**config.mk**
```make
export PLATFORM = ihp-sg13g2
export DESIGN_NAME = mem_stage_lsu
export DESIGN_NICKNAME = d
export VERILOG_FILES = /design/src/rtl/mem_stage_lsu_pkg.sv /design/src/rtl/mem_stage_lsu_byte_lane.sv /design/src/rtl/mem_stage_lsu.sv
export SDC_FILE = /design/constraint.sdc
export NUM_CORES = 1
export LEC_CHECK = 0
export BUFFER_PORTS_ARGS = -buffer_cell sg13g2_buf_2
export CAP_MARGIN = 0
export CORE_UTILIZATION = 25
export DETAILED_ROUTE_END_ITERATION = 7
export SYNTH_ARGS = -nofsm -noshare
export SYNTH_HDL_FRONTEND = slang
export SYNTH_SLANG_ARGS = --single-unit
```
**constraint.sdc**
```tcl
create_clock -name clk -period 2.2 [get_ports clk]
set_clock_uncertainty 0.1 [all_clocks]
set_input_delay 0.22 -clock clk [delete_from_list [all_inputs] [get_ports clk]]
set_output_delay 0.22 -clock clk [all_outputs]
set_load 0.05 [all_outputs]
```
**src/rtl/mem_stage_lsu_pkg.sv**
```systemverilog
// mem_stage_lsu_pkg: ISA constants and memory-op decode
// shared by the MEM-stage load/store unit.
package mem_stage_lsu_pkg;

  localparam int WORD   = 32;
  localparam int REG_W  = 5;
  localparam int OP_W   = 6;
  localparam int BYTE_W = 8;
  localparam int HALF_W = 16;

  localparam logic [OP_W-1:0] OP_LB  = 6'h20;
  localparam logic [OP_W-1:0] OP_LH  = 6'h21;
  localparam logic [OP_W-1:0] OP_LW  = 6'h23;
  localparam logic [OP_W-1:0] OP_LBU = 6'h24;
  localparam logic [OP_W-1:0] OP_LHU = 6'h25;
  localparam logic [OP_W-1:0] OP_SB  = 6'h28;
  localparam logic [OP_W-1:0] OP_SH  = 6'h29;
  localparam logic [OP_W-1:0] OP_SW  = 6'h2B;

  typedef enum logic [1:0] {SZ_B, SZ_H, SZ_W} size_e;
  typedef enum logic {IDLE, BUSY} state_e;

  typedef struct packed {
    logic  mem;
    logic  store;
    logic  uns;
    size_e size;
  } dec_t;

  function automatic dec_t decode(input logic [OP_W-1:0] op);
    dec_t d;
    d.mem   = 1'b1;
    d.store = 1'b0;
    d.uns   = 1'b0;
    d.size  = SZ_W;
    unique case (1'b1)
      (op == OP_LB):  d.size = SZ_B;
      (op == OP_LH):  d.size = SZ_H;
      (op == OP_LW):  d.size = SZ_W;
      (op == OP_LBU): begin d.size = SZ_B; d.uns = 1'b1; end
      (op == OP_LHU): begin d.size = SZ_H; d.uns = 1'b1; end
      (op == OP_SB):  begin d.size = SZ_B; d.store = 1'b1; end
      (op == OP_SH):  begin d.size = SZ_H; d.store = 1'b1; end
      (op == OP_SW):  begin d.size = SZ_W; d.store = 1'b1; end
      default:        d.mem = 1'b0;
    endcase
    return d;
  endfunction

  function automatic logic misaligned(input size_e sz, input logic [1:0] a);
    return ((sz == SZ_H) && a[0]) || ((sz == SZ_W) && (a != 2'b00));
  endfunction

endpackage

```
**src/rtl/mem_stage_lsu_byte_lane.sv**
```systemverilog
// mem_byte_lane: store lane enables/replication and
// load lane extract with sign or zero extension.
module mem_byte_lane
  import mem_stage_lsu_pkg::*;
(
  input  dec_t            dec,
  input  logic [1:0]      a,
  input  logic [WORD-1:0] sdata,
  input  logic [WORD-1:0] rdata,
  output logic [3:0]      be,
  output logic [WORD-1:0] wdata,
  output logic [WORD-1:0] ldata
);

  logic [BYTE_W-1:0] bsel;
  logic [HALF_W-1:0] hsel;
  logic              sgn;

  assign bsel = rdata[{a, 3'b000} +: BYTE_W];
  assign hsel = rdata[{a[1], 4'b0000} +: HALF_W];

  always_comb begin
    be    = 4'b1111;
    wdata = sdata;
    ldata = rdata;
    sgn   = 1'b0;
    unique case (dec.size)
      SZ_B: begin
        be    = 4'b0001 << a;
        wdata = {4{sdata[BYTE_W-1:0]}};
        sgn   = ~dec.uns & bsel[BYTE_W-1];
        ldata = {{(WORD-BYTE_W){sgn}}, bsel};
      end
      SZ_H: begin
        be    = a[1] ? 4'b1100 : 4'b0011;
        wdata = {2{sdata[HALF_W-1:0]}};
        sgn   = ~dec.uns & hsel[HALF_W-1];
        ldata = {{(WORD-HALF_W){sgn}}, hsel};
      end
      default: ;
    endcase
  end

endmodule

```
**src/rtl/mem_stage_lsu.sv**
```systemverilog
// mem_stage_lsu: MEM-stage load/store unit with req/ack
// data port, timeout abort and registered WB outputs.
module mem_stage_lsu
  import mem_stage_lsu_pkg::*;
#(
  parameter int TIMEOUT = 16,
  parameter int CNT_W   = 5
) (
  input  logic             clk,
  input  logic             rst,
  input  logic             memValid,
  input  logic [WORD-1:0]  memInstruction,
  input  logic [WORD-1:0]  memNewPC,
  input  logic [WORD-1:0]  memAluOut,
  input  logic [WORD-1:0]  memMemWriteData,
  input  logic [REG_W-1:0] memWriteReg,
  output logic             stall,
  output logic             dReq,
  output logic             dWe,
  output logic [WORD-1:0]  dAddr,
  output logic [3:0]       dBe,
  output logic [WORD-1:0]  dWData,
  input  logic             dAck,
  input  logic [WORD-1:0]  dRData,
  output logic             wbValid,
  output logic             wbRegWrite,
  output logic [REG_W-1:0] wbWriteReg,
  output logic [WORD-1:0]  wbData,
  output logic [WORD-1:0]  wbNewPC,
  output logic [WORD-1:0]  wbInstruction,
  output logic             wbMisaligned,
  output logic             wbBusErr
);

  state_e           state;
  logic [CNT_W-1:0] cnt;
  dec_t             idec, cdec, ldec;
  logic [1:0]       ca, la;
  logic [REG_W-1:0] creg;
  logic [WORD-1:0]  cpc, cinstr;
  logic [3:0]       lbe;
  logic [WORD-1:0]  lwd, lrd;
  logic             busy, mis, issue, tmo;

  assign busy  = (state == BUSY);
  assign idec  = decode(memInstruction[31:26]);
  assign mis   = misaligned(idec.size, memAluOut[1:0]);
  assign issue = ~busy & memValid & idec.mem & ~mis;
  assign tmo   = (cnt == CNT_W'(TIMEOUT - 1));
  assign stall = busy ? ~(dAck | tmo) : issue;

  // One lane unit: issue-time store lanes in IDLE, load extract in BUSY.
  assign ldec = busy ? cdec : idec;
  assign la   = busy ? ca : memAluOut[1:0];

  mem_byte_lane u_lane (
    .dec   (ldec),
    .a     (la),
    .sdata (memMemWriteData),
    .rdata (dRData),
    .be    (lbe),
    .wdata (lwd),
    .ldata (lrd)
  );

  always_ff @(posedge clk) begin
    if (rst) begin
      state         <= IDLE;
      cnt           <= '0;
      dReq          <= 1'b0;
      dWe           <= 1'b0;
      dAddr         <= '0;
      dBe           <= '0;
      dWData        <= '0;
      cdec          <= '0;
      ca            <= '0;
      creg          <= '0;
      cpc           <= '0;
      cinstr        <= '0;
      wbValid       <= 1'b0;
      wbRegWrite    <= 1'b0;
      wbWriteReg    <= '0;
      wbData        <= '0;
      wbNewPC       <= '0;
      wbInstruction <= '0;
      wbMisaligned  <= 1'b0;
      wbBusErr      <= 1'b0;
    end else begin
      wbValid <= 1'b0;
      unique case (state)
        IDLE: begin
          if (issue) begin
            state  <= BUSY;
            cnt    <= '0;
            dReq   <= 1'b1;
            dWe    <= idec.store;
            dAddr  <= {memAluOut[31:2], 2'b00};
            dBe    <= lbe;
            dWData <= lwd;
            cdec   <= idec;
            ca     <= memAluOut[1:0];
            creg   <= memWriteReg;
            cpc    <= memNewPC;
            cinstr <= memInstruction;
          end else if (memValid) begin
            wbValid       <= 1'b1;
            wbRegWrite    <= ~idec.mem & (memWriteReg != '0);
            wbWriteReg    <= memWriteReg;
            wbData        <= memAluOut;
            wbNewPC       <= memNewPC;
            wbInstruction <= memInstruction;
            wbMisaligned  <= idec.mem;
            wbBusErr      <= 1'b0;
          end
        end
        BUSY: begin
          cnt <= cnt + 1'b1;
          if (dAck | tmo) begin
            state         <= IDLE;
            cnt           <= '0;
            dReq          <= 1'b0;
            dWe           <= 1'b0;
            dBe           <= '0;
            wbValid       <= 1'b1;
            wbRegWrite    <= dAck & ~cdec.store & (creg != '0);
            wbWriteReg    <= creg;
            wbData        <= (dAck & ~cdec.store) ? lrd
                                                  : {dAddr[31:2], ca};
            wbNewPC       <= cpc;
            wbInstruction <= cinstr;
            wbMisaligned  <= 1'b0;
            wbBusErr      <= ~dAck;
          end
        end
        default: state <= IDLE;
      endcase
    end
  end

endmodule

```
# Word level (Yosys, flattened, before mapping)
# Index checks and enable logic that the tools add are counted.
# word_totals
register_bits	254
latch_bits	0
ramBits	0
mem_bits_ro	0
out_inout_bits	176
memories	0
# op_classes
add_sub_neg	1
mul	0
div	0
magnitude_cmp	0
n_eq_ne	16
shifts	3
n_mux	57
bitwise	16
n_reduce_logical	15
# op_table
cell	count
$mux W32	10
$pmux W32 S2	5
$eq A6 B6 Y1 const B	8
$shiftx A32 B6 Y16	1
$shiftx A32 B6 Y8	1
$mux W5	5
$mux W1	20
$pmux W5 S2	2
$pmux W4 S2	2
$pmux W1 S2	7
$mux W4	3
$reduce_bool A5 Y1	2
$reduce_or A3 Y1	3
$and A1 B1 Y1	8
$reduce_or A8 Y1	1
$not A1 Y1	7
$ne A2 B2 Y1 const B	3
$add A5 B1 Y5 const B	1
$eq A5 B4 Y1 const B	1
$eq A2 B1 Y1 const B	2
$pmux W2 S2	1
$reduce_and A2 Y1	2
$shl A1 B2 Y4 const A	1
$mux W3	1
10 further kinds	11

# Longest topological paths before layout
# Gate-level depths: netlist of run 1.
# logic_depth
depth_word	10
mapped_depth	12
ltp_nobuf	6

# By module
# A second synthesis of run 1 with hierarchy kept.
# hier_totals
hier_cells	1750
hier_area_um2	27638.0
# by_module_without_submodules
module	instances	cells_each	area_per_inst_um2	seq_area_each_um2
mem_stage_lsu	1	1557	25711.7	12492.1
mem_byte_lane	1	193	1926.3	0.0

# Worst setup path after synthesis of run 1
# No wires, ideal clock.
# synth_timing
path_kind	input to register
from	in memInstruction[29]
to	reg wbData[21]
setup_time_ps	139
t_arrival_ps	1361
required_time_ps	1961
setup_slack_ps	600
path_stages	12
path_buffers	6
path_cell_list	a21o_1 buf_4 nand3b_1 buf_4 a21o_1 buf_8 nand3b_1 buf_4 and3_2 buf_8 buf_8 a221oi_1
# synth_between
elab_chain_cells	10
elab_cells_between_ends	35
# synth_rtl
item	line_no	source
start, declared	mem_stage_lsu.sv:12	input logic [WORD-1:0] memInstruction,
parallel branches: the longest is 10 deep, another holds $pmux W32 S2	n/a	
end signal, assigned	mem_stage_lsu.sv:109	wbData <= memAluOut;
end signal, assigned	mem_stage_lsu.sv:127	wbData <= (dAck & ~cdec.store) ? lrd
end, declared	mem_stage_lsu.sv:28	output logic [WORD-1:0] wbData,
# Parallel ways; which one is timed is not known. The select of a mux whose other input is x is not followed.
# A chain may end at the register's enable or synchronous reset.

# Worst setup path in the final report of run 1
# layout_timing
from	reg state, in the netlist busy
to	out stall
# layout_between
elab_chain_cells	5
# layout_rtl
item	line_no	source
start, declared	mem_stage_lsu.sv:35	state_e state;
start signal, assigned	mem_stage_lsu.sv:68	state <= IDLE;
start signal, assigned	mem_stage_lsu.sv:93	state <= BUSY;
start signal, assigned	mem_stage_lsu.sv:119	state <= IDLE;
$not A1 Y1 (no line)	n/a	
$and A1 B1 Y1 (3 in a row)	mem_stage_lsu.sv:48	assign issue = ~busy & memValid & idec.mem & ~mis;
$mux W1 *	mem_stage_lsu.sv:50	assign stall = busy ? ~(dAck | tmo) : issue;
end, declared	mem_stage_lsu.sv:17	output logic stall,
# Mark *: on every way between the ends. The rest lies on a longest branch, timed or not.

==> results of run 1 <==
[synthesized netlist by cell type]
cell	number
a21o_1	29
a21oi_1	162
a21oi_2	1
a221oi_1	48
a22oi_1	8
and2_1	7
and3_1	1
and3_2	1
and4_1	2
buf_1	80
buf_2	43
buf_4	5
buf_8	5
dfrbpq_1	254
inv_1	32
mux2_1	110
mux4_1	7
nand2_1	254
nand2b_1	22
nand3_1	8
nand3b_1	3
nand4_1	2
nor2_1	189
nor2b_1	12
nor2b_2	1
nor3_1	94
nor4_1	3
o21ai_1	56
or2_1	3
or3_1	2
tiehi	1
tielo	1
xnor2_1	1
[power breakdown]
group	internal (mW)	switching (mW)
clock	2.72	1.44
sequential	6.45	0.0626
combinational	0.448	0.754
[worst max path at each step]
| stage | end | startpoint | cells after the start |
|---|---|---|---|
| floorplan | wbData[21] | memInstruction[29] | 12 |
| global placement | wbInstruction[11] | memInstruction[31] | 9 |
| detailed placement | wbNewPC[25] | memInstruction[29] | 9 |
| CTS | stall | busy | 8 |
| global route | stall | busy | 8 |
| finish | stall | busy | 8 |
[flip-flops by register name, summed over array words and instances (netlist names), 4 cells and up]
name	count
cdec	4
cinstr	32
cnt	5
cpc	32
creg	5
dAddr	30
dBe	4
dWData	32
wbData	32
wbInstruction	32
wbNewPC	32
wbWriteReg	5
[per-layer routing]
| metal | track usage, % | share of wire [%] | up-vias |
|---|---|---|---|
| Metal1 | - | - | 6412 |
| Metal5 | 0.0290 | 0.13 | - |
| Metal2 | 17.6 | 51 | 5705 |
| Metal3 | 13.1 | 46 | 282 |
| Metal4 | 0.106 | 2.3 | 10 |
[timing repair]
| action | CTS | global route |
|---|---|---|
| hold endpoints to repair | 61 | 0 |
| resized for setup | 0 | 0 |
| hold buffers | 61 | 0 |
[through the flow]
| step | setup slack, ns | instance area, µm² | std cells | hold slack [ns] |
|---|---|---|---|---|
| final | 0.206 | 32100 | 2202 | 0.0450 |
| after global placement | 0.305 | 29200 | 2098 | 0.183 |
| after CTS | 0.178 | 32100 | 2202 | 0.0000785 |
| after floorplan | 0.600 | 25800 | 1701 | 0.159 |
| after detailed placement | 0.243 | 29200 | 2099 | 0.181 |
| after global routing | 0.0294 | 32100 | 2202 | 0.0000192 |
[worst register-to-register path, stage by stage, from the launching register on]
cell,delay (ns)
dfrbpq_1,0.23
buf_1,0.17
nor2b_2,0.20
o21ai_1,0.11
o21ai_1,0.08
a21o_1,0.20
buf_8,0.14
buf_2,0.13
buf_1,0.18
a221oi_1,0.08
a221oi_1,0.17
[kinds of logic after synthesis]
kind of cell / share of synthesized area, %
other cells: 0.0606
xor+xnor: 0.0606
compound gates: 13.1
flops: 52.0
simple gates: 19.7
mux: 9.45
buf+inv: 5.58
[layout make-up]
cell class,instances,share of cell area [%]
Sequential cell,254,38.8
Multi-Input combinational cell,1026,31.6
Timing Repair Buffer,592,17.5
Clock buffer,41,5.79
Tie cell,256,5.79
Inverter,32,0.543
Clock inverter,1,0.0226
==> flow_metrics.tcl, run 1 <==
set metrics [dict create \
    route.metal3.wl_mm 32.7 \
    grt_overflow 0 \
    cts_buffers 41 \
    die_h_um 344 \
    reg2reg_to "wbData[30]" \
    dieArea_um2 119000 \
    grt_max_degree 9 \
    hold_viol_final 0 \
    slew_headroom_pct 83.7 \
    critical_path_required_ns 1.88 \
    cts_tree "done" \
    dpl.hpwl_mm 58.2 \
    pin_count 345 \
    wl_mm 70.4 \
    drv_fanout 0 \
    yosys.area.top_type "dfrbpq_1" \
    synth_top_area_share_pct 52.0 \
    final_util_pct 33.9 \
    crit_type "register to output pin" \
    fillers 6182 \
    rrSetupSlack_ns 0.27 \
    start_kind "register" \
    yosys_warnings 1 \
    min_to "cpc[17]" \
    via_per_inst 5.64 \
    arrival_ns 1.67 \
    syn_inst 1447 \
    via_count 12400 \
    power_leakage_nw 4070 \
    wl_metal4_mm 1.59 \
    port_buffers 342 \
    regArea_um2 12400 \
    mostFrequentLayoutCells "buf_2 (355), nand2_1 (254), dfrbpq_1 (254), tiehi (254), nor2_1 (189)" \
    period_minus_slack_ns 1.99 \
    die_w_um 344 \
    cts_post_setup_buffers_inserted 0 \
    rows 81 \
    min_delay_path_depth 3 \
    cpLargestDelayFamily "buffers and inverters" \
    final_common_cell "buf_2" \
    maxCapViolations 0 \
    end_kind "output pin" \
    yosysUniqueCellTypes 33 \
    hold_path.class "primary input to register" \
    cts_sinks 254 \
    slowest_stage "dfrbpq_1" \
    grt_setup_unrepaired "no" \
    cp_slowest_stage_delay_ns 0.23 \
    diodes 0 \
    fp.coreArea_um2 94600 \
    ir_drop_uv 10100 \
    initial_core_util_pct 25.3 \
    route.detailed.drc 0 \
    period_share_pct 90.6 \
    syn_area_um2 23900 \
    syn2layout_area_growth_pct 34.1 \
    clock_path_buffers 3 \
    grt_pass1_wl_mm 102 \
    wirelength_metal2_mm 36.0 \
    setup_viol 0 \
    outcome "finished, final reports clean" \
    fmax_mhz 501 \
    cp_max_fo 8 \
    cts_max_level 3 \
    drv_slew 0 \
    clk_latency_ns 0.27 \
    hold_start "memNewPC[17]" \
    ant_nets 0 \
    place.gp.congestion 0.625 \
    antenna_found_initial 1 \
    finalSetupTns_ns 0 \
    grt_pass1_vias 13100 \
    drt_pass1_iterations 5 \
    p_total_mw 11.9 \
    clk_pin_slew_ns 0.03 \
    r2r-start "busy" \
    cts-root-buf "buf_16" \
    multi_input_area_um2 10100 \
    drive_gt1_share_pct 18.6 \
    synth_seq_cells 254 \
    crit_chain "buf_1 > buf_1 > nand2b_1 > a21oi_2 > a21oi_1 > buf_2 > inv_1 > buf_2" \
    grt_util_all_layers_pct 7.61 \
    yosys-top-cells-area "dfrbpq_1 (52%), mux2_1 (8.3%), nand2_1 (7.7%), a21oi_1 (6.1%), nor2_1 (5.7%)" \
    p_per_area_nw_per_um2 370 \
    tightest_slew_ns 0.410 \
    drt-wirelength-per-cell_um 31.9 \
    ys_seq_area_share_pct 52.0 \
    r2r_cells 10 \
    cp_num_buf_inv 5 \
    nets 2372 \
    syn_avg_cell_area_um2 16.5 \
    num_tap_cells 0 \
    initialDrtViolationCount 669 \
]
(Power assumes the default switching activity.)
==> inputs of run 2 (changes only) <==
--- a/config.mk
+++ b/config.mk
@@ -6,4 +6,5 @@
 export NUM_CORES = 1
 export LEC_CHECK = 0
+export ABC_AREA = 1
 export BUFFER_PORTS_ARGS = -buffer_cell sg13g2_buf_2
 export CAP_MARGIN = 0
==> constraint.sdc (replaced) <==
create_clock -name clk -period 2.2 [get_ports clk]
set_clock_uncertainty 0.1 [all_clocks]
set_input_delay 0.22 -clock clk [delete_from_list [all_inputs] [get_ports clk]]
set_output_delay 0.22 -clock clk [all_outputs]
set_load 0.01 [all_outputs]
==> run 2 against run 1 <==
Against the previous run: critical path depth is 3 higher; core utilization fell by 1.6 points; clock power about the same; sequential share of layout area rose by 0.86 points; critical endpoint is now wbData[17]; highest routed layer unchanged.
==> flow_metrics.tcl, run 2 <==
set metrics [dict create \
    outcome "finished, final reports clean" \
    period_share_pct 83.7 \
    final_common_cell "buf_2" \
    synth_most_common_cell "dfrbpq_1" \
    pre_cts_ws_ns 0.216 \
    yosys-top-cells-area "dfrbpq_1 (50%), a21oi_1 (9.1%), o21ai_1 (8.1%), nand2_1 (6.5%), nor2_1 (5.5%)" \
    synth_comb_area_leader "compound AO/OA/AOI/OAI gates" \
    fp.coreArea_um2 97200 \
    yosysUniqueCellTypes 32 \
    clk_latency_ns 0.27 \
    wl_mm 64.7 \
    port_buffers 342 \
    wirelength_metal2_mm 35.2 \
    grt_pass1_vias 12700 \
    via_per_inst 5.37 \
    p_total_mw 11.7 \
    synth_xor_area_share_pct 0 \
    syn_inst 1624 \
    drive_gt1_share_pct 21.6 \
    via_count 12600 \
    ir_drop_uv 16100 \
    synth_top_area_share_pct 50.5 \
    globalRoutemetal3Util_pct 10.6 \
    grt_overflow 0 \
    critical_path_required_ns 2.24 \
    setup_viol 0 \
    slew_headroom_pct 86.4 \
    maxCapViolations 0 \
    cts_max_level 3 \
    ys_seq_area_share_pct 50.5 \
    syn2layout_area_growth_pct 27.3 \
    drt-wirelength-per-cell_um 27.7 \
    finalSetupTns_ns 0 \
    hold_viol_final 0 \
    drt_pass1_iterations 5 \
    yosys.area.top_type "dfrbpq_1" \
    rows 82 \
    cts_post_setup_buffers_inserted 0 \
    place.gp.congestion 0.515 \
    cts-root-buf "buf_16" \
    p_per_area_nw_per_um2 371 \
    initial_core_util_pct 25.4 \
    r2r_cells 11 \
    ant_nets 0 \
    tightest_slew_ns 0.340 \
    crit_start "busy" \
    power_leakage_nw 4240 \
    fmax_mhz 543 \
    r2r-start "busy" \
    clock_path_buffers 3 \
    place_inst 2294 \
    wl_metal4_mm 1.73 \
    synth_compound_area_share_pct 21.1 \
    synth_seq_cells 254 \
    period_minus_slack_ns 1.84 \
    dieArea_um2 122000 \
    worst_slack_ns 0.359 \
    rrSetupSlack_ns 0.36 \
    crit_end "wbData[17]" \
    clk_pin_slew_ns 0.03 \
    syn_area_um2 24700 \
    grtUsagemetal2_pct 16.6 \
    dpl.hpwl_mm 53.5 \
    arrival_ns 1.88 \
    die_h_um 349 \
    drv_fanout 0 \
    pin_count 345 \
    nets 2507 \
    cp_max_fo 7 \
    end_kind "register" \
    start_kind "register" \
    cts_sinks 254 \
    synth_simple_gate_area_share_pct 18.7 \
    antenna_found_initial 0 \
    cts_buffers 41 \
    die_w_um 349 \
    fillers 6555 \
    dominantRegCellSynth "dfrbpq_1" \
    reg2reg_to "wbData[17]" \
    syn_avg_cell_area_um2 15.2 \
    crit_type "register to register" \
    grt_pass1_wl_mm 92.9 \
    use_metal4_pct 0.204 \
    synth_commonest_cells "dfrbpq_1 (254), a21oi_1 (248), nand2_1 (220), o21ai_1 (220), nor2_1 (187)" \
    route.detailed.drc 0 \
    cts_tree "done" \
    layout.cells.non_filler 2337 \
    busiest_layer "Metal2" \
    initialDrtViolationCount 650 \
    num_tap_cells 0 \
    hold_path.class "primary input to register" \
    grt_setup_unrepaired "no" \
    diodes 0 \
    route.metal3.wl_mm 27.8 \
    synthMuxAreaShare_pct 0 \
    grt_max_degree 9 \
    yosys_warnings 1 \
    grt_util_all_layers_pct 6.70 \
    drv_slew 0 \
    final_util_pct 32.3 \
    mostFrequentLayoutCells "buf_2 (356), dfrbpq_1 (254), tiehi (254)" \
]
==> run 2: cell types whose count changed after synthesis, moves of 20 or more <==
cell / previous run / this run
nand2b_2: 0 / 20
nor2b_1: 12 / 40
a21oi_2: 1 / 47
mux2_1: 110 / 0
o21ai_1: 56 / 220
inv_1: 32 / 132
nand2_1: 254 / 220
a21oi_1: 162 / 248
buf_1: 80 / 55
nor3_1: 94 / 17
a221oi_1: 48 / 8
a21o_1: 29 / 5
==> run 2: cell families (layout without fill, tap and decap cells) <==
kind of cell / count (synthesis) / in the layout
AND/OR/NAND/NOR: 566 / 566
AO/OA/AOI/OAI: 537 / 537
buffers and inverters: 265 / 724
flip-flops: 254 / 254
other: 2 / 256
==> run 2: repair_timing <==
| item | CTS | global route |
|---|---|---|
| hold buffers | 0 | 1 |
| resized for setup | 0 | 0 |
| setup endpoints to repair | 0 | 0 |
| hold endpoints to repair | 0 | 1 |
==> run 2: cell type report <==
type | count | area [µm²] | area share [%]
Inverter | 138 | 766 | 2.44
Multi-Input combinational cell | 1103 | 9810 | 31.2
Timing Repair Buffer | 544 | 4660 | 14.8
Clock inverter | 1 | 7.26 | 0.0231
Tie cell | 256 | 1860 | 5.92
Clock buffer | 41 | 1860 | 5.92
Sequential cell | 254 | 12400 | 39.6
==> run 2: metrics by stage <==
step | instance area, µm² | hold slack (ns)
3_5_place_dp | 29500 | 0.169
3_3_place_gp | 29500 | 0.170
5_1_grt | 31400 | 0.00366
6_report | 31400 | 0.0590
4_1_cts | 31400 | 0.00585
2_1_floorplan | 26500 | 0.156
==> run 2: metal layers <==
| layer | share of wire (%) | up-vias |
|---|---|---|
| Metal3 | 43 | 223 |
| Metal5 | 0.074 | - |
| Metal2 | 54 | 5612 |
| Metal1 | - | 6722 |
| Metal4 | 2.7 | 3 |
==> run 2: how the worst min path moves through the flow <==
stage	to	depth (start not counted)	start
3_3_place_gp	cnt[4]	2	cnt[4]
6_report	wbBusErr	2	rst
5_1_grt	dWData[17]	3	memMemWriteData[17]
2_1_floorplan	cnt[4]	2	cnt[4]
4_1_cts	dWData[17]	3	memMemWriteData[17]
3_5_place_dp	cnt[4]	2	cnt[4]
==> run 2: worst max-delay path, cell delays in order (launching register included) <==
cell and delay (ns):
dfrbpq_1 0.23, buf_1 0.15, nand2_1 0.10, nand2_2 0.14
nand2b_1 0.09, nand3_1 0.08, nand2_1 0.07, nand3_1 0.29
buf_1 0.23, nand4_1 0.08, nand2_1 0.06, a21oi_1 0.08
==> run 2: report_power, final <==
group	switching [mW]	total, mW	internal [mW]
clock	1.47	4.19	2.72
sequential	0.0598	6.53	6.47
combinational	0.567	0.942	0.375
total	2.10	11.7	9.56
==> inputs of run 3 (changes only) <==
ABC_AREA = 0   (was 1)
clock period = 1.8 ns   (was 2.2 ns; I/O delays follow)
==> run 3 against run 2 <==
Against the previous run: via count rose by 1.4%; worst setup slack worse by 0.29 ns; flip-flop and latch count did not move; combinational power grew 38%; critical path type unchanged; critical endpoint is now wbData[10]; largest cell class unchanged.
==> flow_metrics.tcl, run 3 (synthesis results as in run 1) <==
set metrics [dict create \
    outcome "finished, final reports clean" \
    dpl.hpwl_mm 58.7 \
    p_sw_mw 2.54 \
    setup_viol 0 \
    hold_viol_final 0 \
    cts_max_level 3 \
    grt_pass1_wl_mm 103 \
    pwr-share-clk_pct 35.5 \
    route.metal3.wl_mm 33.3 \
    grt_max_degree 9 \
    grt_pass1_vias 13100 \
    cts-root-buf "buf_16" \
    comb_power_share_pct 9.0 \
    cp_max_fo 6 \
    wirelength_metal2_mm 37.0 \
    num_tap_cells 0 \
    wl_mm 72.0 \
    fmax_mhz 576 \
    cts_buffers 41 \
    cts_sinks 254 \
    finalSetupTns_ns 0 \
    p_seq_share_pct 55.4 \
    clk_latency_ns 0.27 \
    fp.coreArea_um2 94600 \
    route.detailed.drc 0 \
    maxCapViolations 0 \
    final_cell_area_um2 33300 \
    drv_fanout 0 \
    power_leakage_nw 4040 \
    hold_path.class "primary input to register" \
    crit_type "register to register" \
    dieArea_um2 119000 \
    port_buffers 342 \
    via_count 12700 \
    period_share_pct 96.4 \
    p_total_mw 14.4 \
    slew_headroom_pct 85.7 \
    switching_share_pct 17.6 \
    rows 81 \
    initial_core_util_pct 25.3 \
    cts_tree "done" \
    critical_path_required_ns 1.85 \
    via_per_inst 5.63 \
    end_kind "register" \
    placed_area_um2 29600 \
    p_per_area_nw_per_um2 432 \
    period_minus_slack_ns 1.74 \
    place.gp.congestion 0.600 \
    syn2layout_area_growth_pct 39.0 \
    arrival_ns 1.79 \
    antenna_found_initial 1 \
    drv_slew 0 \
    wl_metal4_mm 1.71 \
    clock_path_buffers 3 \
    initialDrtViolationCount 858 \
    drt-wirelength-per-cell_um 31.8 \
    grt_overflow 0 \
    ant_nets 0 \
    ir_drop_uv 24600 \
    die_w_um 344 \
    tightest_slew_ns 0.358 \
    start_kind "register" \
    r2r-start "busy" \
    drt_pass1_iterations 5 \
    nets 2431 \
    final_common_cell "buf_2" \
    pin_count 345 \
    clk_pin_slew_ns 0.02 \
    hold_start "dRData[22]" \
    die_h_um 344 \
    p_int_mw 11.8 \
    grt_util_all_layers_pct 7.73 \
    mostFrequentLayoutCells "buf_2 (374), nand2_1 (254), dfrbpq_1 (254), tiehi (254), nor2_1 (189)" \
    drive_gt1_share_pct 20.3 \
    final_util_pct 35.2 \
    crit_start "busy" \
]
==> run 3: final cells by class <==
class	count	area (µm²)
tie cells	256	1860
multi-input cells	1026	10200
fillers	6033	61400
repair buffers	651	6740
diodes	1	5.44
flip-flops and latches	254	12400
inverters	32	174
clock buffers	41	1860
clock inverters	1	7.26
==> run 3: power groups by stage <==
stage / clock network, mW / registers [mW] / logic [mW]
5_1_grt: 5.43 / 7.98 / 1.42
3_3_place_gp: 0 / 8.02 / 1.13
4_1_cts: 5.21 / 7.97 / 1.28
3_5_place_dp: 0 / 8.03 / 1.13
2_1_floorplan: 0 / 8.04 / 0.545
6_report: 5.11 / 7.96 / 1.30
==> run 3: critical path, cell delays in order (launching register included) <==
cell,delay [ns]
dfrbpq_1,0.21
inv_1,0.11
nand3b_1,0.21
buf_2,0.17
a21o_2,0.19
a221oi_1,0.34
a21oi_1,0.16
a21o_1,0.13
==> run 3: metrics by stage <==
stage | setup slack, ns | hold WS [ns] | std cells
after floorplan | 0.226 | 0.159 | 1701
after global placement | -0.0746 | 0.181 | 2110
after detailed placement | -0.0602 | 0.184 | 2110
after CTS | 0.0188 | 0.0199 | 2257
after global routing | -0.00907 | 0.0509 | 2262
final | 0.0649 | 0.0914 | 2262
==> run 3: metal layers <==
metal	GRT usage, %	up-vias	share of wire, %
Metal5	0	-	0.10
Metal3	13.2	308	46
Metal2	18.0	5869	51
Metal4	0.138	10	2.4
Metal1	-	6547	-
==> run 3: worst paths after layout <==
check | to | slack, ns | cells after the start
max | wbData[10] | 0.06 | 7
max reg2reg | wbData[10] | 0.06 | 7
min reg2reg | cinstr[31] | 0.19 | 2
min | wbData[22] | 0.09 | 3
==> run 3: repair_timing <==
action / in CTS / in global routing
setup endpoints to repair: 3 / 45
hold endpoints to repair: 105 / 0
pin swaps: 1 / 4
gates resized for setup: 4 / 20
hold buffers: 104 / 0
setup buffers: 1 / 4
